===== src/rtl/edge_pulse_pkg.sv =====
// Shared types and helpers for the edge_pulse_bank input conditioner.
`timescale 1ns/1ps
package edge_pulse_pkg;

    // Which debounced edge produces a pulse.
    typedef enum logic [1:0] {
        EDGE_RISE = 2'd0,
        EDGE_FALL = 2'd1,
        EDGE_BOTH = 2'd2
    } edge_mode_e;

    // Per-channel debounce state: stable low/high, or waiting for a change to settle.
    typedef enum logic [1:0] {
        LOW       = 2'd0,
        RISE_PEND = 2'd1,
        HIGH      = 2'd2,
        FALL_PEND = 2'd3
    } chan_state_e;

    // Width needed for a counter that holds 0..n-1, never less than one bit.
    function automatic int cnt_width(input int n);
        int w;
        w = $clog2(n);
        return (w < 1) ? 1 : w;
    endfunction

endpackage


===== src/rtl/edge_pulse_chan.sv =====
// One conditioner channel: synchroniser chain, debounce counter, state
// machine and pulse generation. The auto-repeat counter exists only when
// EDGE_PULSE_REPEAT_EN is defined.
`timescale 1ns/1ps
module edge_pulse_chan
    import edge_pulse_pkg::*;
#(
    parameter int SYNC_STAGES     = 2,
    parameter int DEBOUNCE_CYCLES = 20000,
    parameter int EDGE_MODE       = 0,
    parameter int REPEAT_DELAY    = 500000,
    parameter int REPEAT_PERIOD   = 100000
) (
    input  logic clk,
    input  logic rst_n,
    input  logic level_in,
    output logic level_out,
    output logic pulse_out
);

    localparam int              CW         = cnt_width(DEBOUNCE_CYCLES);
    localparam logic [CW-1:0]   CNT_LAST   = CW'(DEBOUNCE_CYCLES - 1);
    localparam edge_mode_e      MODE       = edge_mode_e'(2'(EDGE_MODE));
    localparam bit              PULSE_RISE = (MODE == EDGE_RISE) || (MODE == EDGE_BOTH);
    localparam bit              PULSE_FALL = (MODE == EDGE_FALL) || (MODE == EDGE_BOTH);

    // Reject parameter sets the logic below cannot honour.
    if (SYNC_STAGES < 2 || DEBOUNCE_CYCLES < 1 || REPEAT_DELAY < 1 || REPEAT_PERIOD < 1
        || EDGE_MODE < 0 || EDGE_MODE > 2) begin : gen_bad_param
        $error("edge_pulse_chan: illegal parameter value");
    end

    logic [SYNC_STAGES-1:0] sync_reg;
    logic                   s;
    chan_state_e            state_reg, state_next;
    logic [CW-1:0]          cnt_reg, cnt_next;
    logic                   level_reg, level_next;
    logic                   pulse_reg, pulse_next;
    logic                   deb_done;
    logic                   edge_pulse;
    logic                   rep_pulse;

    assign s = sync_reg[SYNC_STAGES-1];

    // Debounce finishes on the edge where the differing sample count reaches the window.
    assign deb_done = (s != level_reg) && (cnt_reg == CNT_LAST);

    // Synchroniser shift chain for the asynchronous pin.
    always_ff @(posedge clk or negedge rst_n) begin
        if (!rst_n) begin
            sync_reg <= '0;
        end else begin
            sync_reg <= {sync_reg[SYNC_STAGES-2:0], level_in};
        end
    end

    // State, counter and registered outputs.
    always_ff @(posedge clk or negedge rst_n) begin
        if (!rst_n) begin
            state_reg <= LOW;
            cnt_reg   <= '0;
            level_reg <= 1'b0;
            pulse_reg <= 1'b0;
        end else begin
            state_reg <= state_next;
            cnt_reg   <= cnt_next;
            level_reg <= level_next;
            pulse_reg <= pulse_next;
        end
    end

    // Next-state: a pending change either completes or collapses back on a glitch.
    // With a one-sample window the change completes directly from the stable state.
    always_comb begin
        state_next = state_reg;
        case (state_reg)
            LOW:       if (s)  state_next = deb_done ? HIGH : RISE_PEND;
            RISE_PEND: if (!s) state_next = LOW;
                       else if (deb_done) state_next = HIGH;
            HIGH:      if (!s) state_next = deb_done ? LOW : FALL_PEND;
            FALL_PEND: if (s)  state_next = HIGH;
                       else if (deb_done) state_next = LOW;
            default:   state_next = LOW;
        endcase
    end

    // Output/datapath next values: counter, debounced level and the pulse.
    always_comb begin
        cnt_next   = cnt_reg + CW'(1);
        if ((s == level_reg) || deb_done) begin
            cnt_next = '0;
        end
        level_next = deb_done ? ~level_reg : level_reg;
        edge_pulse = deb_done && ((!level_reg && PULSE_RISE) || (level_reg && PULSE_FALL));
        pulse_next = edge_pulse | rep_pulse;
    end

`ifdef EDGE_PULSE_REPEAT_EN
    localparam int            REP_MAX = (REPEAT_DELAY > REPEAT_PERIOD) ? REPEAT_DELAY : REPEAT_PERIOD;
    localparam int            RW      = cnt_width(REP_MAX + 1);
    localparam logic [RW-1:0] REP_DLY = RW'(REPEAT_DELAY);
    localparam logic [RW-1:0] REP_PER = RW'(REPEAT_PERIOD);

    logic [RW-1:0] rep_cnt_reg, rep_cnt_next;
    logic          rep_phase_reg, rep_phase_next;
    logic [RW-1:0] rep_target;

    // Repeat timer: first target is the initial delay, then the period.
    always_ff @(posedge clk or negedge rst_n) begin
        if (!rst_n) begin
            rep_cnt_reg   <= '0;
            rep_phase_reg <= 1'b0;
        end else begin
            rep_cnt_reg   <= rep_cnt_next;
            rep_phase_reg <= rep_phase_next;
        end
    end

    // Counts only while staying in HIGH; pending-fall holds it, LOW clears it.
    always_comb begin
        rep_cnt_next   = rep_cnt_reg;
        rep_phase_next = rep_phase_reg;
        rep_pulse      = 1'b0;
        rep_target     = rep_phase_reg ? REP_PER : REP_DLY;
        if (state_reg == LOW) begin
            rep_cnt_next   = '0;
            rep_phase_next = 1'b0;
        end else if (PULSE_RISE && (state_reg == HIGH) && (state_next == HIGH)) begin
            if ((rep_cnt_reg + RW'(1)) == rep_target) begin
                rep_cnt_next   = '0;
                rep_phase_next = 1'b1;
                rep_pulse      = 1'b1;
            end else begin
                rep_cnt_next = rep_cnt_reg + RW'(1);
            end
        end
    end
`else
    assign rep_pulse = 1'b0;
`endif

    assign level_out = level_reg;
    assign pulse_out = pulse_reg;

endmodule


===== src/rtl/edge_pulse_bank.sv =====
// edge_pulse_bank: CH independent synchronise/debounce/edge-pulse channels.
// Optional auto-repeat on held inputs is built when EDGE_PULSE_REPEAT_EN is defined.
`timescale 1ns/1ps
module edge_pulse_bank
    import edge_pulse_pkg::*;
#(
    parameter int CH              = 4,
    parameter int SYNC_STAGES     = 2,
    parameter int DEBOUNCE_CYCLES = 20000,
    parameter int EDGE_MODE       = 0,
    parameter int REPEAT_DELAY    = 500000,
    parameter int REPEAT_PERIOD   = 100000
) (
    input  logic          clk,
    input  logic          rst_n,
    input  logic [CH-1:0] level_in,
    output logic [CH-1:0] level_out,
    output logic [CH-1:0] pulse_out
);

    genvar gi;
    // One self-contained conditioner per input pin.
    generate
        for (gi = 0; gi < CH; gi++) begin : gen_chan
            edge_pulse_chan #(
                .SYNC_STAGES     (SYNC_STAGES),
                .DEBOUNCE_CYCLES (DEBOUNCE_CYCLES),
                .EDGE_MODE       (EDGE_MODE),
                .REPEAT_DELAY    (REPEAT_DELAY),
                .REPEAT_PERIOD   (REPEAT_PERIOD)
            ) u_chan (
                .clk       (clk),
                .rst_n     (rst_n),
                .level_in  (level_in[gi]),
                .level_out (level_out[gi]),
                .pulse_out (pulse_out[gi])
            );
        end
    endgenerate

endmodule


===== config.mk =====
export PLATFORM = ihp-sg13g2
export DESIGN_NAME = edge_pulse_bank
export DESIGN_NICKNAME = d
export VERILOG_FILES = /design/src/rtl/edge_pulse_pkg.sv /design/src/rtl/edge_pulse_chan.sv /design/src/rtl/edge_pulse_bank.sv
export SDC_FILE = /design/constraint.sdc
export NUM_CORES = 1
export LEC_CHECK = 0
export BUFFER_PORTS_ARGS = -buffer_cell sg13g2_buf_2
export CAP_MARGIN = 15
export CORE_MARGIN = 22
export CORE_UTILIZATION = 47
export DETAILED_ROUTE_END_ITERATION = 12
export GPL_TIMING_DRIVEN = 1
export PLACE_DENSITY = 0.66
export SLEW_MARGIN = 10
export SYNTH_ARGS = -nofsm -noshare
export SYNTH_HDL_FRONTEND = slang
export SYNTH_HIERARCHICAL = 1
export SYNTH_SLANG_ARGS = --single-unit
export TNS_END_PERCENT = 5

===== constraint.sdc =====
create_clock -name clk -period 1.58 [get_ports clk]
set_input_delay 0.316 -clock clk [delete_from_list [all_inputs] [get_ports clk]]
set_output_delay 0.316 -clock clk [all_outputs]
set_load 0.005 [all_outputs]

===== ihp-sg13g2_excerpts/config.mk =====
# Some lines of ihp-sg13g2/config.mk
# The design's config.mk overrides what is set with ?=.
export DONT_USE_CELLS += \
sg13g2_lgcp_1 \
sg13g2_sighold \
sg13g2_slgcp_1 \
sg13g2_dfrbp_2
export IO_PLACER_V ?= Metal2
export IO_PLACER_H ?= Metal3
export MIN_ROUTING_LAYER    ?= Metal2
export MAX_ROUTING_LAYER    ?= Metal5

===== ihp-sg13g2_excerpts/tech.lef =====
# Some lines of ihp-sg13g2/lef/sg13g2_tech.lef
LAYER Metal1
  TYPE ROUTING ;
  DIRECTION HORIZONTAL ;
  PITCH 0.42 ;
  WIDTH 0.16 ;
END Metal1
LAYER Metal2
  TYPE ROUTING ;
  DIRECTION VERTICAL ;
  PITCH 0.48 ;
  WIDTH 0.20 ;
END Metal2
LAYER Metal3
  TYPE ROUTING ;
  DIRECTION HORIZONTAL ;
  PITCH 0.42 ;
  WIDTH 0.20 ;
END Metal3
LAYER Metal4
  TYPE ROUTING ;
  DIRECTION VERTICAL ;
  PITCH 0.48 ;
  WIDTH 0.20 ;
END Metal4
LAYER Metal5
  TYPE ROUTING ;
  DIRECTION HORIZONTAL ;
  PITCH 0.42 ;
  WIDTH 0.20 ;
END Metal5
# Some lines of ihp-sg13g2/lef/sg13g2_stdcell.lef
SITE CoreSite
  CLASS CORE ;
  SIZE 0.48 BY 3.78 ;
END CoreSite

===== ihp-sg13g2_excerpts/setRC.tcl =====
# Some lines of ihp-sg13g2/setRC.tcl
# Resistance in kohm and capacitance in pF, per um of wire. Final timing uses extracted values instead.
set_layer_rc -layer Metal2 -resistance 2.53519E-03 -capacitance 1.69121E-04
set_layer_rc -layer Metal3 -resistance 1.54329E-03 -capacitance 1.82832E-04
set_layer_rc -layer Metal4 -resistance 6.31424E-04 -capacitance 1.66454E-04
set_layer_rc -layer Metal5 -resistance 6.84051E-04 -capacitance 8.57431E-05
set_wire_rc -signal -resistance 2.07259E-03 -capacitance 1.73072E-04
set_wire_rc -clock -resistance 2.48603E-03 -capacitance 1.44812E-04

===== ihp-sg13g2_excerpts/cells.lib =====
/* An excerpt, not the whole library; the values are those that the flow read. It holds, for a
   selection of cell families, the type with the most total area after synthesis of the first run.
   Some cells of the worst setup path after layout of the first run are included. Delay tables are
   given for some arcs of that path, cut to the rows and columns near its slews and loads. Further
   tables are examples, with their first few index points only. Everything else is left out. */
/* ihp-sg13g2/lib/sg13g2_stdcell_typ_1p20V_25C.lib */
library (sg13g2_stdcell_typ_1p20V_25C) {
  delay_model : table_lookup;
  capacitive_load_unit (1,pf);
  leakage_power_unit : "1pW";
  time_unit : "1ns";
  voltage_unit : "1V";
  input_threshold_pct_fall : 50;
  input_threshold_pct_rise : 50;
  nom_temperature : 25;
  nom_voltage : 1.2;
  output_threshold_pct_fall : 50;
  output_threshold_pct_rise : 50;
  slew_lower_threshold_pct_fall : 20;
  slew_lower_threshold_pct_rise : 20;
  slew_upper_threshold_pct_fall : 80;
  slew_upper_threshold_pct_rise : 80;
  operating_conditions (sg13g2_stdcell_typ_1p20V_25C) {
    process : 1;
    temperature : 25;
    voltage : 1.2;
  }
  power_lut_template (POWER_7x7ds1) {
    variable_1 : input_transition_time;
    variable_2 : total_output_net_capacitance;
  }
  lu_table_template (TIMING_DELAY_7x7ds1) {
    variable_1 : input_net_transition;
    variable_2 : total_output_net_capacitance;
  }
  power_lut_template (passive_POWER_7x1ds1) {
    variable_1 : input_transition_time;
  }
  cell (sg13g2_and4_1) {
    area : 14.5152;
    pin (X) {
      direction : "output";
      function : "(A*B*C*D)";
      timing () {
        related_pin : "C";
        timing_sense : positive_unate;
        timing_type : combinational;
        cell_rise (TIMING_DELAY_7x7ds1) {
          index_1 ("0.0186, 0.0966, 0.174, 0.3294");
          index_2 ("0.001, 0.0234");
          values ( \
            "0.135677, 0.218892", \
            "0.163985, 0.247489", \
            "0.185561, 0.270213", \
            "0.219531, 0.307341" \
          );
        }
      }
    }
    pin (A) {
      direction : "input";
      capacitance : 0.00236977;
    }
    pin (B) {
      direction : "input";
      capacitance : 0.00249579;
    }
    pin (C) {
      direction : "input";
      capacitance : 0.00249119;
    }
    pin (D) {
      direction : "input";
      capacitance : 0.00249915;
    }
  }
  cell (sg13g2_buf_2) {
    area : 9.072;
    pin (X) {
      direction : "output";
      function : "A";
      timing () {
        related_pin : "A";
        timing_sense : positive_unate;
        timing_type : combinational;
        cell_rise (TIMING_DELAY_7x7ds1) {
          index_1 ("0.3294, 0.6408, 1.263");
          index_2 ("0.001, 0.0468, 0.078");
          values ( \
            "0.152792, 0.229717, 0.272788", \
            "0.200937, 0.287749, 0.330368", \
            "0.26609, 0.368462, 0.411913" \
          );
        }
      }
    }
    pin (A) {
      direction : "input";
      capacitance : 0.00261926;
    }
  }
  cell (sg13g2_dfrbpq_1) {
    area : 48.9888;
    cell_leakage_power : 510.516;
    pin (Q) {
      direction : "output";
      function : "IQ";
      timing () {
        related_pin : "CLK";
        timing_sense : non_unate;
        timing_type : rising_edge;
        cell_rise (TIMING_DELAY_7x7ds1) {
          index_1 ("0.0186, 0.0966");
          index_2 ("0.0234, 0.039, 0.0648");
          values ( \
            "0.221556, 0.264872, 0.336742", \
            "0.259702, 0.303134, 0.374646" \
          );
        }
      }
    }
    pin (CLK) {
      direction : "input";
      capacitance : 0.00276968;
      internal_power () {
        rise_power (passive_POWER_7x1ds1) {
          index_1 ("0.0186, 0.0966");
          values ( \
            "0.0110468, 0.0106605" \
          );
        }
      }
    }
    pin (D) {
      direction : "input";
      capacitance : 0.00141962;
    }
    pin (RESET_B) {
      direction : "input";
      capacitance : 0.00508666;
    }
    ff (IQ,IQN) {
      clear : "RESET_B'";
      clocked_on : "CLK";
      next_state : "D";
    }
  }
  cell (sg13g2_nand4_1) {
    area : 10.8864;
    pin (Y) {
      direction : "output";
      function : "!(A*B*C*D)";
      timing () {
        related_pin : "C";
        timing_sense : negative_unate;
        timing_type : combinational;
        cell_fall (TIMING_DELAY_7x7ds1) {
          index_1 ("0.0186, 0.0966");
          index_2 ("0.001, 0.0234, 0.039");
          values ( \
            "0.0791897, 0.257114, 0.379621", \
            "0.10484, 0.287102, 0.410026" \
          );
        }
      }
    }
    pin (A) {
      direction : "input";
      capacitance : 0.00287103;
    }
    pin (B) {
      direction : "input";
      capacitance : 0.00301034;
    }
    pin (C) {
      direction : "input";
      capacitance : 0.00302907;
    }
    pin (D) {
      direction : "input";
      capacitance : 0.00299934;
    }
  }
  cell (sg13g2_nor2_2) {
    area : 10.8864;
    cell_leakage_power : 165.861;
    pin (Y) {
      direction : "output";
      function : "!(A+B)";
      timing () {
        related_pin : "A";
        timing_sense : negative_unate;
        timing_type : combinational;
        cell_fall (TIMING_DELAY_7x7ds1) {
          index_1 ("0.0186, 0.0966, 0.174");
          index_2 ("0.001, 0.0234");
          values ( \
            "0.0236448, 0.0508169", \
            "0.0488899, 0.091966", \
            "0.0630889, 0.119788" \
          );
        }
      }
    }
    pin (A) {
      direction : "input";
      capacitance : 0.00580332;
    }
    pin (B) {
      direction : "input";
      capacitance : 0.00560432;
    }
  }
  cell (sg13g2_o21ai_1) {
    area : 9.072;
    pin (Y) {
      direction : "output";
      function : "!((A1+A2)*B1)";
      timing () {
        related_pin : "A2";
        timing_sense : negative_unate;
        timing_type : combinational;
        cell_rise (TIMING_DELAY_7x7ds1) {
          index_1 ("0.0966, 0.174");
          index_2 ("0.0234, 0.039, 0.0648");
          values ( \
            "0.251992, 0.359716, 0.537206", \
            "0.286795, 0.394957, 0.572486" \
          );
        }
      }
    }
    pin (A1) {
      direction : "input";
      capacitance : 0.00337155;
    }
    pin (A2) {
      direction : "input";
      capacitance : 0.0033406;
    }
    pin (B1) {
      direction : "input";
      capacitance : 0.00320963;
    }
  }
  cell (sg13g2_xor2_1) {
    area : 14.5152;
    cell_leakage_power : 184.817;
    pin (X) {
      direction : "output";
      function : "(A^B)";
      internal_power () {
        related_pin : "B";
        rise_power (POWER_7x7ds1) {
          index_1 ("0.0186, 0.0966");
          index_2 ("0.001, 0.0234, 0.039");
          values ( \
            "0.00742155, 0.00698425, 0.00675817", \
            "0.00669373, 0.00663575, 0.00648968" \
          );
        }
      }
    }
    pin (A) {
      direction : "input";
      capacitance : 0.00574527;
    }
    pin (B) {
      direction : "input";
      capacitance : 0.00513561;
    }
  }
}

# Word-level counts from Yosys, hierarchy flattened
# Cells that the tools add are included.
# op_classes
n_addsub	4
eq_ne	12
mux	4
bitwise_logic	4
n_reduce_logical	16
# op_table
operator	n
$add 15x1->15 const B	4
$eq 15x15->1 const B	4
$mux 15	4
$logic_and 1x1->1	8
$eq 1x1->1	4
$logic_not 1->1	4
$logic_or 1x1->1	4
$ne 1x1->1	4
$not 1->1	4
# totals
register_bits	76
wordCells	56

# Logic depth before layout (Yosys ltp)
# Gate-level depths: netlist of the first run.
# depth
ltp_word	4
mapped_depth	6
depth_no_buf	4

# Cells and area by module
# Netlist of the first run, hierarchy kept.
# modules_own_cells
module	n_inst	cells_per_inst	area_per_inst_um2	seq_area_each_um2
edge_pulse_chan	4	82	1660.2	930.8

# Worst setup path before layout of the first run
# Ideal clock, no wire load.
# synth_timing
path_kind	reg2reg
startpoint	reg gen_chan[0].u_chan.cnt_reg[0]
endpoint	reg gen_chan[0].u_chan.cnt_reg[5]
setup_ns	0.118
arrival_ns	1.211
setup_slack_ns	0.251
stages_incl_launch_ff	7
synth_period_minus_slack_ns	1.329
path_cell_list	dfrbpq_1 > and4_1 > buf_8 > nand4_1 > o21ai_1 > buf_8 > nor2_2
# synth_between
elab_chain_len	4
# synth_lines
element	line_no	source
from (decl)	edge_pulse_chan.sv:36	logic [CW-1:0] cnt_reg, cnt_next;
from (signal assigned)	edge_pulse_chan.sv:66	cnt_reg <= cnt_next;
branches (longest 3 deep; another with $add 15x1->15)	--	
$mux 15 *	edge_pulse_chan.sv:90	if ((s == level_reg) || deb_done) begin
named net gen_chan[0].u_chan.cnt_next[5]	edge_pulse_chan.sv:36	
# Mark *: on every way through the listed nets, which the timed path passes.
# A chain may end at the register's enable or synchronous reset.

# Worst setup path in the final report of the first run
# Same ends and word-level chain as after synthesis.

# Use of the excerpt's cells after synthesis of the first run
# synth_cells_by_type
cell	n	total_area_um2
dfrbpq_1	76	3723.1
xor2_1	36	522.5
nor2_2	40	435.5
nand4_1	24	261.3
and4_1	8	116.1
o21ai_1	12	108.9
types not in the excerpt (14)	132	1473.3
all cells	328	6640.7

# Worst setup path after layout of the first run, arc by arc
# Loads are pin plus wire capacitance. Wire resistance can move a delay away from a plain table lookup.
# layout_path_start
path_kind	reg2reg
launch_clock_arrival_ns	0.3341
# layout_arcs
cell	arc	edges	input_wire_delay_ns	input_transition_ns	load_pF	cell_delay_ns
dfrbpq_1	CLK -> Q	rise -> rise	0.0000	0.0334	0.0276	0.2402
and4_1	C -> X	rise -> rise	0.0004	0.1178	0.0161	0.2260
nand4_1	C -> Y	rise -> fall	0.0004	0.0883	0.0091	0.1681
o21ai_1	A2 -> Y	fall -> rise	0.0001	0.1345	0.0327	0.3332
buf_2	A -> X	rise -> rise	0.0001	0.3472	0.0440	0.2280
nor2_2	A -> Y	rise -> fall	0.0002	0.1040	0.0034	0.0550
# layout_path_end
arrival_ns	1.5859
required_ns	1.8021
setup_slack_ns	0.2162

==> results of run 1 <==
==> report_power, final <==
| part | total (mW) | internal, mW | switching (mW) |
|---|---|---|---|
| clock network | 1.27 | 0.770 | 0.497 |
| logic | 0.0849 | 0.0291 | 0.0558 |
| registers | 2.65 | 2.63 | 0.0210 |
==> cell usage after synthesis (all sizes together) <==
cell type	count	area (um^2)
nor3	4	36.3
inv	8	43.5
nand4	24	261
dfrbpq	76	3720
mux2	4	72.6
and4	8	116
nor4	4	43.5
and3	4	50.8
nor2	56	552
and2	12	109
xor2	36	523
buf	16	312
nand2	12	87.1
xnor2	16	232
nand3	20	181
o21ai	12	109
or3	8	116
a21oi	8	72.6
==> critical path: cells and delay by family (launching register included) <==
kind / cells / cell delay [ns]
flip-flops: 1 / 0.24
AND/OR/NAND/NOR: 3 / 0.45
AO/OA/AOI/OAI: 1 / 0.33
buffers and inverters: 1 / 0.23
==> logic make-up after synthesis <==
family | after synthesis
xor gates and xnor gates | 52
buffers and inverters | 24
and+or+nand+nor | 152
muxes | 4
DFF | 76
AOI/OAI and AO/OA | 20
==> cell type report <==
class | instances | share of cell area, %
multi-input combinational | 228 | 36.0
timing repair buffer | 48 | 5.32
sequential | 76 | 52.3
inverter | 8 | 0.611
clock inverter | 4 | 0.306
clock buffer | 17 | 5.50
==> how the worst max path moves through the flow <==
stage                                       start                             end  slack [ns]
floorplan           gen_chan[0].u_chan/cnt_reg[0]   gen_chan[0].u_chan/cnt_reg[5]        0.25
global placement    gen_chan[0].u_chan/cnt_reg[0]   gen_chan[0].u_chan/cnt_reg[7]        0.30
detailed placement  gen_chan[0].u_chan/cnt_reg[0]   gen_chan[0].u_chan/cnt_reg[5]        0.24
CTS                 gen_chan[0].u_chan/cnt_reg[0]   gen_chan[0].u_chan/cnt_reg[5]        0.20
global route        gen_chan[0].u_chan/cnt_reg[0]  gen_chan[0].u_chan/cnt_reg[10]        0.09
finish              gen_chan[0].u_chan/cnt_reg[0]   gen_chan[0].u_chan/cnt_reg[5]        0.22
==> layer usage <==
| layer | share of wire (%) | track usage, % |
|---|---|---|
| Metal2 | 53 | 12.5 |
| Metal3 | 45 | 7.76 |
| Metal4 | 2.1 | 0 |
| Metal5 | 0 | 0 |
==> metrics by stage <==
step / total power [mW] / util, % / area [um^2]
4_1_cts: 4.03 / 51.3 / 7120
6_report: 4.01 / 51.3 / 7120
2_1_floorplan: 2.72 / - / 6640
3_5_place_dp: 2.76 / 48.3 / 6710
3_3_place_gp: 2.76 / 48.2 / 6700
5_1_grt: 4.12 / 51.3 / 7120
==> run summary, run 1 <==
The flow ran to the end, but the final reports show violations. The checks that failed: max-fanout violations. The maximum level of the CTS H-tree is 4. Final hold analysis gives a worst-case slack of 0.0653 ns. After synthesis, the largest family of logic cells by area is simple AND/OR/NAND/NOR gates. The count of antenna-violating nets left after detailed routing came out at 0. The worst hold path belongs to the class input pin to register. The hold violation total from the final report came to 0. The library cells used most frequently in the layout, excluding fill and tap cells, are sg13g2_dfrbpq_1, sg13g2_nor2_2, sg13g2_xor2_1, sg13g2_buf_1, sg13g2_nand4_1.

The source of the worst register-to-register timing path is gen_chan[0].u_chan/cnt_reg[0]. Clock skew on the completed layout was measured at 0.00363 ns. The worst register-to-register path ends at gen_chan[0].u_chan/cnt_reg[5]. The total area of multi-input combinational cells came out at 0.00256 mm^2. The floorplan core area is 0.0139 mm^2. Once placement completed, the tool counted placed cells totaling 360. The total DRC errors in the routed layout is 0. The number of nets handed over by synthesis was 334. For flop-to-flop paths, the worst setup slack is 0.22 ns. The number of different library cells used by synthesis comes to 20. The root buffer cell chosen for the clock tree is sg13g2_buf_4. Global routing used 4.92% of the available tracks. The detailed placer's ending HPWL came out at 6290 um.

The achievable frequency came out at 733 MHz. During synthesis, Yosys emitted a total of 7 warnings. The analysis attributes to cell leakage a power of 459 nW.

The clock latency of the later-clocked register in the worst-skew pair came out at 0.34 ns. The worst setup path is launched from a register. The post-route Metal2 wirelength came out at 4700 um. The critical path arrival is 1.59 ns. STA classifies the critical path endpoint as a register. The relative slew slack came out at 86.2%. The congestion estimate from routability-driven global placement came to 0.496. Adding up every negative setup slack in the final design gives 0 ns.

The critical path goes through and4_1 -> nand4_1 -> o21ai_1 -> buf_2 -> nor2_2. The number of pins exceeding their max-slew limit in the final report is 0. The vias after detailed routing is 2414. At the pin with the least slew margin, the transition time is 0.347 ns. The starting density of the core came out at 47.8%.

Before antenna repair, the detailed router went through 4 iterations. Compared with the post-synthesis result, the final layout area differs by 7.24%. The average cell area after synthesis came out at 20.2 um^2. The synthesized cell area came out at 0.00664 mm^2. The critical path class is register to register. The max-cap check violation count came out at 0.

The biggest cell delay along the critical path came out at 0.33 ns. Entering global routing, the biggest net connects 17 pins. After Yosys synthesis, XOR and XNOR cells account for 11.4% of the synthesized area.

The register with the most flip-flops in the layout has 60 of them. The width of the die came out at 163 um. The post-route netlist has 21.5% of its cells at a drive strength greater than 1. The violation count after the first detailed-route iteration came out at 118.

Data on the critical path is required at its endpoint by 1.80 ns. The routed wire length came out at 8820 um. Row generation in the floorplan step produced 31 rows. The Metal4 routed wirelength is 189 um.

Timing analysis after detailed placement gives a worst setup slack of 0.241 ns. The part of the Yosys area used for sequential elements came out at 56.1%. The via count of the first global-routing pass was 2526. The layout net count is 385. The final clock period utilization by the worst path came out at 86.3%. The final count of negative-setup-slack endpoints is 0. The CTS sink count came out at 76. The floorplan die area came out at 0.0265 mm^2. The largest fanout of any net on the critical path came out at 6. After clock tree synthesis, the repair step resized 0 gates. The detailed-route vias per instance came out at 6.34.

The number of post-CTS setup repair buffers is 0. The mean routed wirelength per cell came out at 23.2 um. The number of buffers inserted by port buffering is 13. The leftover overflow at the end of global routing is 0. Leaving out fill and tap cells, the most frequent cell in the layout is sg13g2_dfrbpq_1.

The die height is 163 um. The buffer levels on the longest clock path came out at 2. After layout, the minimum clock period comes to 1.36 ns. Counting the fill cells in the layout gives 776. The worst hold path terminates at gen_chan[1].u_chan/sync_reg[0].

The post-synthesis sequential element count is 76. The tap cell count is 0. The synthesized-area fraction occupied by and/or/nand/nor cells is 23.4%.

For this run, the number of standard cells in the final layout without fillers is 381. The complex-gate fraction of the synthesized area came out at 2.73%. Setup repair after global routing left no endpoint under its margin. The final antenna diode count came out at 0.

The number of antenna violations at the first check in global routing is 0. The total length of routed Metal3 wires is 3940 um. Counting instances, the worst hold path has a depth of 1. The wire length of the first global-routing pass came out at 14800 um. The hold path startpoint is level_in[1]. Registers take 0.00372 mm^2. The TritonCTS clock tree is done.

Across the VDD grid, the largest voltage drop is 7.99 mV. The max-fanout violation count is 1. The number of ports placed on the die boundary came out at 14. In this run, CTS created clock tree buffers numbering 17.

Setup slack on the critical path of the routed design comes to 0.216 ns. The fraction of synthesized area in multiplexers came out at 1.09%. Counting cells, the worst reg-to-reg path comes to 5.

The cts-stage hold buffer count is 0. For this design the ratio of total power to cell area is 562 mW/mm^2. The post-synthesis instance total is 328. Among all stages on the critical path, the largest delay is contributed by sg13g2_o21ai_1. The clock transition at the registers of the reported paths came out at 0.03 ns.
No activity file was read; power rests on OpenSTA's default activity.
==> run 2, diff against run 1 <==
--- a/config.mk
+++ b/config.mk
@@ -11,7 +11,7 @@
 export CORE_UTILIZATION = 47
 export DETAILED_ROUTE_END_ITERATION = 12
 export GPL_TIMING_DRIVEN = 1
-export PLACE_DENSITY = 0.66
+export PLACE_DENSITY = 0.64
 export SLEW_MARGIN = 10
 export SYNTH_ARGS = -nofsm -noshare
 export SYNTH_HDL_FRONTEND = slang
==> run 2 against run 1 <==
- largest cell class unchanged
- critical endpoint is now gen_chan[1].u_chan/cnt_reg[4]
- count of clock-buffer cells in the layout did not move
- sequential share of layout area hardly changed
- combinational power decreased by 2.7%
- register-to-register slack worse by 0.06 ns
- critical path depth is the same
- cell count decreased by 0.26%
- first-iteration DRC count fell by 26%
- non-clock buffer count is 1 lower
- the run still ends with max-fanout violations unresolved
==> run summary, run 2 (synthesized netlist as in run 1, its figures left out) <==
The final clock skew is 0.00320 ns. The floorplan core area is 0.0139 mm^2. The layout net count came out at 384.

After detailed routing, the average wire length per cell comes to 21.6 um. STA classifies the critical path endpoint as a register. The detailed router put a total of 4500 um of wire on Metal2.

The floorplan step set the die width to 163 um. For this design the top-level I/O count stands at 14. The Metal4 routed wirelength came out at 54 um.

The max-fanout violation count is 1. The worst setup slack before clock tree synthesis is 0.174 ns. The post-route cell area came out at 0.00712 mm^2.

The weighted congestion reported at the end of routability-driven placement came out at 0.480. The vias after detailed routing came out at 2308. In this run the post-CTS setup repair buffer count came out at 0.

The achievable frequency is 702 MHz. Leaving out fill and tap cells, the most frequent cell in the layout is sg13g2_dfrbpq_1. The filler-free cell count of the finished design is 380. The accumulated negative setup slack is 0 ns. The violation count after the first detailed-route iteration came out at 87. The flow ran to the end, but the final reports show violations. The final reports fail on max-fanout violations. TritonCTS built the clock tree. The number of buffers created by CTS came out at 17. The minimum clock period after layout came out at 1.42 ns. The register-to-register path setup slack is 0.16 ns. For this block, the routed nets add up to 8220 um of wire. The capturing element of the worst setup path is gen_chan[1].u_chan/cnt_reg[4]. The synthesis-to-layout area growth came out at 7.16%. The tree is rooted in a sg13g2_buf_4. The worst-case vdd ir drop came out at 6.16 mV. The leakage power figure is 458 nW.

Summing all multi-input logic gate instances after layout gives 0.00256 mm^2. The worst endpoint required time came out at 1.80 ns. The number of fillers in the final layout came out at 777. The source of the worst register-to-register timing path is gen_chan[1].u_chan/cnt_reg[0]. Data on the critical path arrives at its endpoint at 1.64 ns.

For the pin with the worst max-slew slack, the measured transition is 0.475 ns. In this run the worst setup path begins at gen_chan[1].u_chan/cnt_reg[0]. The power density normalized to cell area is 560 mW/mm^2. The number of pins exceeding their max-slew limit in the final report is 0. The via count of the first global-routing pass came out at 2492. The die height came out at 163 um. Along the worst path, the maximum fanout reaches 8. The number of buffers inserted by port buffering came out at 13. The floorplan die area is 0.0265 mm^2.

Setup repair after global routing left no endpoint under its margin. Entering global routing, the biggest net connects 17 pins. The clock transition at the registers of the reported paths is 0.03 ns.

The detailed-route vias per instance came out at 6.07. The iteration count of the initial detailed-routing pass came out at 4. The min-delay analysis places its worst path in the category input pin to register. The share of final-layout standard cells stronger than drive strength 1 is 21.8%. The endpoint identified for the worst register-to-register timing path is gen_chan[1].u_chan/cnt_reg[4].

The floorplan has 31 rows. The CTS sink count came out at 76. Hold repair after CTS inserted 0 buffers. The library cells used most frequently in the layout, excluding fill and tap cells, are sg13g2_dfrbpq_1, sg13g2_nor2_2, sg13g2_xor2_1, sg13g2_buf_1, sg13g2_nand4_1.

In this run the cell area measured after placement is 0.00670 mm^2. The worst-case setup margin in the final layout is 0.156 ns. The final count of negative-setup-slack endpoints is 0. The final antenna diode count came out at 0. After detailed placement, the design holds a cell count of 359. The wire length of the first global-routing pass came out at 14200 um. The final clock period utilization by the worst path is 90.1%. The tap cell count is 0.

Across every metal layer, demand over resource in global routing totals 4.68%. The sequential cell area came out at 0.00372 mm^2. Gates resized during post-CTS repair numbered 0. The starting density of the core is 47.8%. The count of antenna-violating nets left after detailed routing came out at 0. The buffer levels on the longest clock path came out at 2.

The tool flagged a number of max-cap violations equal to 0. By startpoint and endpoint, the worst setup path is classified as register to register. Headroom to the max-slew limit came out at 81.1%. After detailed routing, the number of remaining DRC violations is 0. The leftover overflow at the end of global routing is 0.

The number of antenna violations at the first check in global routing is 0. The element type at the critical path start is a register. The clock tree synthesis step divided the H-tree into 4 levels. For this run, the share of the core covered by cells in the final layout is 51.2%. The cell count of the worst reg-to-reg path came out at 5. The detailed placer's ending HPWL is 6020 um. The clock latency of the later-clocked register in the worst-skew pair is 0.33 ns. The number of flip-flops under the largest register name is 60. The hold violation total from the final report came to 0. The routed design uses 3660 um of Metal3 wire.
==> run 2: changes by cell type in the layout (fill, tap and decap cells not counted), sizes merged <==
cell	change
buf	-1
==> run 2: how the worst min path moves through the flow <==
| stage | start | to | slack, ns | cells past startpoint |
|---|---|---|---|---|
| 2_1_floorplan | gen_chan[0].u_chan/sync_reg[0] | gen_chan[0].u_chan/sync_reg[1] | 0.18 | 0 |
| 3_3_place_gp | gen_chan[1].u_chan/sync_reg[0] | gen_chan[1].u_chan/sync_reg[1] | 0.18 | 0 |
| 3_5_place_dp | gen_chan[0].u_chan/sync_reg[0] | gen_chan[0].u_chan/sync_reg[1] | 0.18 | 0 |
| 4_1_cts | level_in[1] | gen_chan[1].u_chan/sync_reg[0] | 0.06 | 1 |
| 5_1_grt | level_in[3] | gen_chan[3].u_chan/sync_reg[0] | 0.03 | 1 |
| 6_report | level_in[1] | gen_chan[1].u_chan/sync_reg[0] | 0.07 | 1 |
==> run 2: power breakdown <==
part	switching (mW)	internal [mW]	total, mW
clock network	0.480	0.769	1.25
logic	0.0535	0.0291	0.0826
registers	0.0199	2.63	2.65
total	0.553	3.43	3.98
==> run 2: area by class of cell <==
type                            count  area share, %
Clock buffer                       17           5.51
Clock inverter                      4          0.306
Timing Repair Buffer               47           5.25
Sequential cell                    76           52.3
Inverter                            8          0.612
Multi-Input combinational cell    228           36.0
==> run 2: worst max-delay path, stage by stage (launching register included) <==
cell and delay, ns:
sg13g2_dfrbpq_1 0.23, sg13g2_and4_1 0.21, sg13g2_nand4_1 0.16, sg13g2_o21ai_1 0.43, sg13g2_buf_2 0.23, sg13g2_nor2_2 0.05
==> run 2: layer usage <==
layer / share of wire [%] / GRT usage, %
Metal4: 0.66 / 0
Metal5: 0 / 0
Metal3: 45 / 7.43
Metal2: 55 / 11.8
==> run 2: through the flow <==
step           power [mW]  hold slack, ns
4_1_cts              4.02          0.0573
6_report             3.98          0.0708
3_3_place_gp         2.76           0.184
5_1_grt              4.11          0.0346
2_1_floorplan        2.72           0.184
3_5_place_dp         2.76           0.184
==> run 3, diff against run 2 <==
--- a/config.mk
+++ b/config.mk
@@ -12,6 +12,7 @@
 export DETAILED_ROUTE_END_ITERATION = 12
 export GPL_TIMING_DRIVEN = 1
 export PLACE_DENSITY = 0.64
+export REMOVE_ABC_BUFFERS = 1
 export SLEW_MARGIN = 10
 export SYNTH_ARGS = -nofsm -noshare
 export SYNTH_HDL_FRONTEND = slang
==> run 3 against run 2 <==
- the flow still finishes with violations (max-fanout violations)
- largest power group unchanged
- non-clock buffer count did not move
- count of clock-buffer cells in the layout did not move
- fmax rose by 14%
- die area did not move
- routed wire length rose by 1.7%
- cell area rose by 0.20%
- sequential cell count did not move
- setup slack improved by 0.17 ns
- hold slack improved by 0.0015 ns
- core utilization rose by 0.10 points
==> run summary, run 3 (synthesized netlist as in run 1, its figures left out) <==
The worst-margin pin slew is 0.318 ns. The worst endpoint required time is 1.79 ns. The relative slew slack came out at 87.3%. The total DRC errors in the routed layout came out at 0. The library cell used most frequently in the layout, excluding fill and tap cells, is sg13g2_dfrbpq_1. The buffer levels on the longest clock path is 2.

The max-cap check violation count came out at 0. The worst setup path is of the register to register kind. The width of the die came out at 163 um. Dividing the detail-routed wire length by the instance count gives 22.0 um. The most critical setup path has its startpoint at gen_chan[0].u_chan/cnt_reg[0].

The worst-case vdd ir drop came out at 4.64 mV. The achievable frequency came out at 799 MHz. The largest net degree at the start of global routing came out at 17. The worst setup path is captured at a register. The clock latency of the later-clocked register in the worst-skew pair came out at 0.33 ns. The root buffer cell chosen for the clock tree is sg13g2_buf_4. Buffers added to address setup during post-CTS repair amount to 0. The via count of the first global-routing pass is 2409. The number of ports placed on the die boundary is 14. The worst setup slack before clock tree synthesis came out at 0.338 ns. Of the available clock period, the critical path in the final layout requires 79.2%. The overall power of the completed layout came out at 4.00 mW. The final layout contains routed wiring with a total length of 8360 um.

In the post-route analysis, the smallest setup slack over all paths is 0.328 ns. The layout net count came out at 384. The number of antenna violations at the first check in global routing came to 0. In this run, placement finished with an instance count of 359.

The overall fraction of global-route tracks in use came out at 4.62%. The post-CTS resize count is 0. In the final layout, the share of cells above drive strength 1 is 21.8%. In this run, CTS created clock tree buffers numbering 17. At the worst endpoint, the arrival time is 1.46 ns. The register with the most flip-flops in the layout has 60 of them. Setup repair after global routing left no endpoint under its margin. The vias after detailed routing is 2325. After clock tree synthesis, the clock-pin slew on the worst setup and hold paths is 0.03 ns. The count of antenna-violating nets left after detailed routing is 0. In this run the core area contains 31 standard-cell rows. The final reports fail on max-fanout violations. The floorplan die area is 0.0265 mm^2. The end-of-flow core utilization is 51.3%. The number of antenna diodes in the final layout is 0. The max-fanout violation count is 1. The worst setup path is launched from a register. The violation count after the first detailed-route iteration came out at 110. Detailed routing placed a total of 55 um of wire on Metal4. The floorplan core area is 0.0139 mm^2. The maximum level of the CTS H-tree is 4. The total length of routed Metal3 wires came out at 3660 um. The filler-free cell count of the finished design came out at 380.

The wire length of the first global-routing pass is 14000 um. The hold path startpoint is level_in[3]. Hold repair after CTS inserted 0 buffers.

The TritonCTS clock tree is done. The hold violation total from the final report is 0. The CTS sink count is 76. The post-route Metal2 wirelength is 4650 um. The minimum clock period after layout came out at 1.25 ns. In this run the worst path has a maximum fanout of 5. The area growth from synthesis to layout is 7.38%. The leakage power figure came out at 464 nW. Signal routing reaches up to Metal4. The flow ran to the end, but the final reports show violations. The number of pins exceeding their max-slew limit in the final report came out at 0. The final count of negative-setup-slack endpoints is 0. The final clock skew came out at 0.00356 ns. The tap cell count came out at 0. The detailed placer's ending HPWL is 6060 um.

The leftover overflow at the end of global routing is 0. The detailed-route vias per instance came out at 6.12. Across all register-to-register paths, the minimum setup slack is 0.33 ns. Measured along the y axis, the die boundary spans 163 um. The first detailed-routing pass ran for 4 iterations. The worst hold path belongs to the class input pin to register. The worst register-to-register path begins at gen_chan[0].u_chan/cnt_reg[0].

The power density normalized to cell area is 561 mW/mm^2. The weighted congestion reported at the end of routability-driven placement came out at 0.483. Leaving out fill and tap cells, the most frequent cells in the layout are sg13g2_dfrbpq_1, sg13g2_nor2_2, sg13g2_xor2_1, sg13g2_buf_1, sg13g2_nand4_1.

The number of buffers inserted by port buffering came out at 13. For this configuration, the core starts out at a cell density of 47.8%.
-- run 3: final timing paths --
kind / to / cells past startpoint
worst max-delay path: gen_chan[0].u_chan/cnt_reg[13] / 5
worst min-delay path: gen_chan[3].u_chan/sync_reg[0] / 1
worst max register to register: gen_chan[0].u_chan/cnt_reg[13] / 5
worst min register to register: gen_chan[0].u_chan/sync_reg[1] / 0
max in group asynchronous: gen_chan[1].u_chan/sync_reg[0] / 3
min in group asynchronous: gen_chan[3].u_chan/pulse_out / 2
-- run 3: area by class of cell --
cell class	count	area [um^2]
fillers	746	6760
flip-flops and latches	76	3720
multi-input cells	228	2560
clock buffers	17	392
repair buffers	47	388
inverters	8	43.5
clock inverters	4	21.8
-- run 3: per-stage QoR --
step | setup TNS [ns] | hold slack [ns] | instance area (um^2)
floorplan | -4.29 | 0.184 | 6330
detailed placement | 0 | 0.184 | 6720
global route | 0 | 0.0382 | 7130
finish | 0 | 0.0723 | 7130
global placement | 0 | 0.185 | 6720
CTS | 0 | 0.0572 | 7130
-- run 3: worst max-delay path: stages (launching register included) --
cell and delay [ns]:
sg13g2_dfrbpq_1 0.23, sg13g2_and4_1 0.22, sg13g2_nand4_1 0.15, sg13g2_o21ai_1 0.31, sg13g2_buf_1 0.17, sg13g2_a21oi_1 0.04
-- run 3: power breakdown --
part	switching [mW]	internal, mW
registers	0.0196	2.63
clock network	0.494	0.769
logic	0.0544	0.0307
total	0.568	3.43
-- run 3: layer usage --
| metal | global-route usage [%] | up-vias |
|---|---|---|
| Metal1 | - | 1283 |
| Metal2 | 11.7 | 1023 |
| Metal3 | 7.34 | 19 |
| Metal4 | 0 | 0 |
| Metal5 | 0 | - |
